$ cat src/rtl/key_debouncer_mc.sv
// Multi-channel key debouncer with registered press/release strobes.
// Optional two-flop input synchroniser enabled by defining KEY_DEBOUNCER_SYNC_EN.
module key_debouncer_mc #(
  parameter int CHANNELS       = 4,
  parameter int CLK_FREQ_MHZ   = 100,
  parameter int GLITCH_TIME_NS = 100,
  parameter int KEY_ACTIVE_LOW = 0
) (
  input  logic                clk_i,
  input  logic                rst_ni,
  input  logic [CHANNELS-1:0] key_i,
  output logic [CHANNELS-1:0] key_state_o,
  output logic [CHANNELS-1:0] key_pressed_stb_o,
  output logic [CHANNELS-1:0] key_released_stb_o,
  output logic                any_event_o
);

  localparam int GLITCH_RAW = GLITCH_TIME_NS * CLK_FREQ_MHZ / 1000;
  localparam int GLITCH_CYC = (GLITCH_RAW < 1) ? 1 : GLITCH_RAW;
  localparam int CW         = $clog2(GLITCH_CYC + 1);
  localparam logic [CW-1:0]       LAST = CW'(GLITCH_CYC - 1);
  localparam logic [CHANNELS-1:0] POL  = (KEY_ACTIVE_LOW != 0) ? '1 : '0;

  logic [CHANNELS-1:0] key_sync;
  logic [CHANNELS-1:0] sample;
  logic [CHANNELS-1:0] state_d;
  logic [CHANNELS-1:0] press_d;
  logic [CHANNELS-1:0] rel_d;
  logic [CW-1:0]       cnt_q [CHANNELS];
  logic [CW-1:0]       cnt_d [CHANNELS];

`ifdef KEY_DEBOUNCER_SYNC_EN
  logic [CHANNELS-1:0] sync1_q;
  logic [CHANNELS-1:0] sync2_q;

  always_ff @(posedge clk_i or negedge rst_ni) begin
    if (!rst_ni) begin
      sync1_q <= '0;
      sync2_q <= '0;
    end else begin
      sync1_q <= key_i;
      sync2_q <= sync1_q;
    end
  end

  assign key_sync = sync2_q;
`else
  assign key_sync = key_i;
`endif

  assign sample = key_sync ^ POL;

  // A disagreeing sample bumps the count; GLITCH_CYC consecutive ones flip the level.
  always_comb begin
    state_d = key_state_o;
    press_d = '0;
    rel_d   = '0;
    cnt_d   = '{default: '0};
    for (int unsigned n = 0; n < CHANNELS; n++) begin
      if (sample[n] != key_state_o[n]) begin
        if (cnt_q[n] == LAST) begin
          state_d[n] = sample[n];
          press_d[n] = sample[n];
          rel_d[n]   = ~sample[n];
        end else begin
          cnt_d[n] = cnt_q[n] + CW'(1);
        end
      end
    end
  end

  always_ff @(posedge clk_i or negedge rst_ni) begin
    if (!rst_ni) begin
      key_state_o        <= '0;
      key_pressed_stb_o  <= '0;
      key_released_stb_o <= '0;
      cnt_q              <= '{default: '0};
    end else begin
      key_state_o        <= state_d;
      key_pressed_stb_o  <= press_d;
      key_released_stb_o <= rel_d;
      cnt_q              <= cnt_d;
    end
  end

  assign any_event_o = |{key_pressed_stb_o, key_released_stb_o};

endmodule

$ cat config.mk
export PLATFORM = ihp-sg13g2
export DESIGN_NAME = key_debouncer_mc
export DESIGN_NICKNAME = d
export VERILOG_FILES = /design/src/rtl/key_debouncer_mc.sv
export SDC_FILE = /design/constraint.sdc
export NUM_CORES = 1
export LEC_CHECK = 0
export ABC_AREA = 1
export BUFFER_PORTS_ARGS = -buffer_cell sg13g2_buf_2
export CAP_MARGIN = 10
export CORE_MARGIN = 20
export CORE_UTILIZATION = 50
export CTS_CLUSTER_SIZE = 6
export DETAILED_ROUTE_END_ITERATION = 16
export PLACE_DENSITY_LB_ADDON = 0.12
export SYNTH_ARGS = -nofsm -noshare
export SYNTH_HDL_FRONTEND = slang
export SYNTH_SLANG_ARGS = --single-unit
$ cat constraint.sdc
create_clock -name clk_i -period 1 [get_ports clk_i]
set_clock_uncertainty 0.2 [all_clocks]
set_input_delay 0 -clock clk_i [delete_from_list [all_inputs] [get_ports clk_i]]
set_output_delay 0 -clock clk_i [all_outputs]
set_load 0.02 [all_outputs]
Yosys cells after proc, flatten, opt, wreduce, memory -nomap -nowiden
Cells that the tools add are included.
- input port bits: 6
- output and inout bits: 13
- word-level logic and storage cells: 55
- register bits after elaboration: 28
- multiplexer cells: 24
- $add $sub $neg: 4
- bitwise gates (word level): 4
- equality and inequality tests: 8
- reduce and logical (&&, ||, !) cells: 5
- operators with widths (cell ; count):
    $mux 4 ; 8
    $add 4x1->4 const B ; 4
    $eq 4x4->1 const B ; 4
    $mux 1 ; 16
    $reduce_and 2->1 ; 4
    $reduce_or 8->1 ; 1
    $ne 1x1->1 ; 4
    $not 1->1 ; 4

Logic depth before layout (Yosys ltp)
- depth in word-level cells: 3
- depth in mapped cells: 5
- mapped depth without buffers: 5

Worst setup path after synthesis
No wires, ideal clock.
- path type: register to register
- start point: register key_state_o[1]
- end point: register cnt_q[11] in the netlist's numbering
- path slack: 129 ps
- stages on the path, launching flop included: 4
- buffers on the path: 0
- setup time: 124 ps
- period minus slack after synthesis: 871 ps
- data required time: 676 ps
- arrival time: 547 ps
- cell sequence: dfrbpq_1 > xor2_1 > nand2_1 > a21oi_1
- RTL lines (element ; line ; source):
    start, declared ; 12 ; output logic [CHANNELS-1:0] key_state_o,
    start signal, assigned ; 79 ; key_state_o <= state_d;
    end signal, assigned ; 82 ; cnt_q <= cnt_d;
    end, declared ; 29 ; logic [CW-1:0] cnt_q [CHANNELS];

Final worst setup path
- start point: register key_pressed_stb_o[3]
- end point: output port any_event_o
- word-level cells in the longest chain between the ends: 1
- RTL lines (element ; line ; source):
    start, declared ; 13 ; output logic [CHANNELS-1:0] key_pressed_stb_o,
    start signal, assigned ; 80 ; key_pressed_stb_o <= press_d;
    $reduce_or 8->1 ; 86 ; assign any_event_o = |{key_pressed_stb_o, key_released_stb_o};
    end, declared ; 15 ; output logic any_event_o
No other way between the ends.

==> flow_summary.toml <==
[synth]
synth_most_common_cell = "dfrbpq_1"
synth_seq_cells = 28
synth.largest_area_cell = "dfrbpq_1"
synth_area_leaders = "dfrbpq_1 (60%), nand2_1 (6.6%), nor3_2 (4.3%), a21oi_1 (3.2%), inv_1 (3.1%)"
seq_area_frac_synth_pct = 59.81
synthTopCellsByCount = "dfrbpq_1 (28), nand2_1 (21), inv_1 (13)"
synth_ff_type = "dfrbpq_1"
synth_warnings = 1
syn_area_um2 = 2293
ys_types = 17
synth_nets = 136
synth_area_per_cell_um2 = 17.64
synth.top_cell.area_share_pct = 59.81
synthCells = 130

[placement]
io_buffers = 18
dp_cells = 153
hpwl_um = 2637
gp_congestion = 0.4931
place_area_um2 = 2495

[routing]
drtPass1Iterations = 4
dr_wl_metal4_um = 36
drt-total-wl_um = 3310
vias_per_cell = 5.583
metal3_length_um = 1328
detail-route-antenna-nets = 0
wire_per_inst_um = 20.31
drc_errors = 0
vias = 910
dr.first_iter.drc_count = 26
top_layer = "Metal4"
metal2Wirelength_um = 1946

[timing]
slew_headroom_pct = 92.95
min_period_ns = 0.9389
max_freq_mhz = 1065
tightest_slew_ns = 0.1768
worst_hold_slack_ns = 0.09137
hold_violations = 0
slew_viol_final = 0
setup_tns_ns = 0
drv_fanout = 0
rsz0062_at_grt = "no"
finalSetupViolations = 0
fin_crit_sh_pct = 93.89

[pwr]
powerDensity_nw_per_um2 = 998.6
p_seq_share_pct = 73.4
p_int_mw = 2.045
p_sw_mw = 0.5841
leakagePower_nw = 118.4
ir_drop_uv = 5692
p_sw_share_pct = 22.22
p_comb_share_pct = 14.7
p_clk_share_pct = 11.9

[layout]
drive_gt1_share_pct = 28.83
nets = 171
stdcell_count = 163
design_area_um2 = 2633
num_antenna_cells = 0
fin_util_pct = 60.97
syn_to_final_growth_pct = 14.79

[floorplanning]
rows = 17
io_pins = 19
core_area_um2 = 4318
fp.dieH_um = 107.7
die_x_um = 107.7
initial_core_util_pct = 53.11
num_tap_cells = 0
die_area_um2 = 11600

[grt]
grt_pass1_vias = 897
antenna_found_initial = 0
grt-ovfl-total = 0
grt_use_total_pct = 4.290
grt_pass1_wl_um = 5277
grt_max_degree = 9

[clock_tree]
htreeDepth = 2
cts.clk_slew.worst_paths_ns = 0.08
cts_buffer_depth = 2
postCtsSetupBuffers = 0
cts_tree = "built"
cts_inserted_buffers = 5
clock_latency_ns = 0.20
clock_sinks = 28
clockRootBuffer = "buf_2"

[worst_setup_path]
cp_num_buf_inv = 1
crit_family = "simple AND/OR/NAND/NOR gates"
critPathMaxFanout = 2
crit_path_start = "key_pressed_stb_o[3]"
endpoint = "any_event_o"
worstSetupPathType = "reg2out"
cp_num_cells = 3
start_kind = "flip-flop"
reg2regPathDepth = 3
r2r_setup_slack_ns = 0.09
worstPathArrival_ns = 0.74
end_kind = "output port"
reg2reg_from = "key_state_o[1]"
max_stage_delay_ns = 0.20
required_ns = 0.80
path_cells = "nor4_1 -> nand2_1 -> buf_2"
worst_r2r_endpoint = "cnt_q[9]"
cp_slowest_cell = "dfrbpq_1"

[status]
status = "complete, no violations"

[run]
max_cap_violations = 0

[hold_path]
min_path_type = "in2reg"
-- layout make-up --
class	count	area, um^2
inverter	19	114.3
fill	226	1686
sequential	28	1372
timing repair buffer	28	283.0
multi-input combinational	83	818.3
clock buffer	5	45.36
-- worst min-delay path by stage --
stage,start,end,depth (start not counted)
2_1_floorplan,key_i[0],key_released_stb_o[0],1
5_1_grt,key_i[1],key_released_stb_o[1],3
4_1_cts,key_i[1],key_released_stb_o[1],3
6_report,key_i[1],key_released_stb_o[1],3
3_3_place_gp,key_i[2],key_released_stb_o[2],2
3_5_place_dp,key_i[1],key_released_stb_o[1],2
-- layer usage --
layer	vias up	global-route usage (%)
Metal2	399	11.90
Metal3	6	6.023
Metal1	505	-
Metal4	0	0
Metal5	-	0
-- cells by family after synthesis --
| kind of cell | count (synthesis) | synth area share (%) |
|---|---|---|
| and+or+nand+nor | 63 | 25.40 |
| DFF | 28 | 59.81 |
| buffers and inverters | 19 | 4.984 |
| AOI/OAI and AO/OA | 12 | 4.747 |
| xor gates and xnor gates | 8 | 5.063 |
-- power by group through the flow --
stage	logic (mW)	clock network (mW)	registers (mW)
6_report	0.386	0.312	1.93
4_1_cts	0.391	0.324	1.93
2_1_floorplan	0.257	0	1.95
3_3_place_gp	0.369	0	1.95
5_1_grt	0.439	0.350	1.95
3_5_place_dp	0.375	0	1.96
-- worst min-delay path, stage by stage --
cell           delay [ns]
dlygate4sd3_1        0.34
buf_2                0.09
nor3_2               0.04
-- through the flow --
stage	total power [mW]	setup WS [ns]
floorplan	2.203	0.1291
global placement	2.317	0.1333
detailed placement	2.339	0.1149
CTS	2.643	0.02957
global route	2.736	0.001043
finish	2.629	0.06112
-- registers in the layout, summed over array words and instances (netlist names) --
name                flops
cnt_q                  16
key_pressed_stb_o       4
key_state_o             4
key_released_stb_o      4
-- timing repair --
item / 4_1_cts / 5_1_grt
gates resized for setup: 0 / 1
hold endpoints to repair: 45 / 0
hold buffers: 5 / 0
endpoints found under the setup margin: 0 / 1
-- cell usage in the layout (no fill, tap or decap), types with 5 or more instances in the layout --
| cell | n |
|---|---|
| nor2_1 | 9 |
| inv_2 | 6 |
| nand2_1 | 21 |
| nor3_2 | 6 |
| buf_2 | 24 |
| dlygate4sd3_1 | 5 |
| a21oi_1 | 8 |
| nor3_1 | 6 |
| nor2_2 | 6 |
| inv_1 | 13 |
| dfrbpq_1 | 28 |
Note: power is estimated with default switching activity, not from simulation.
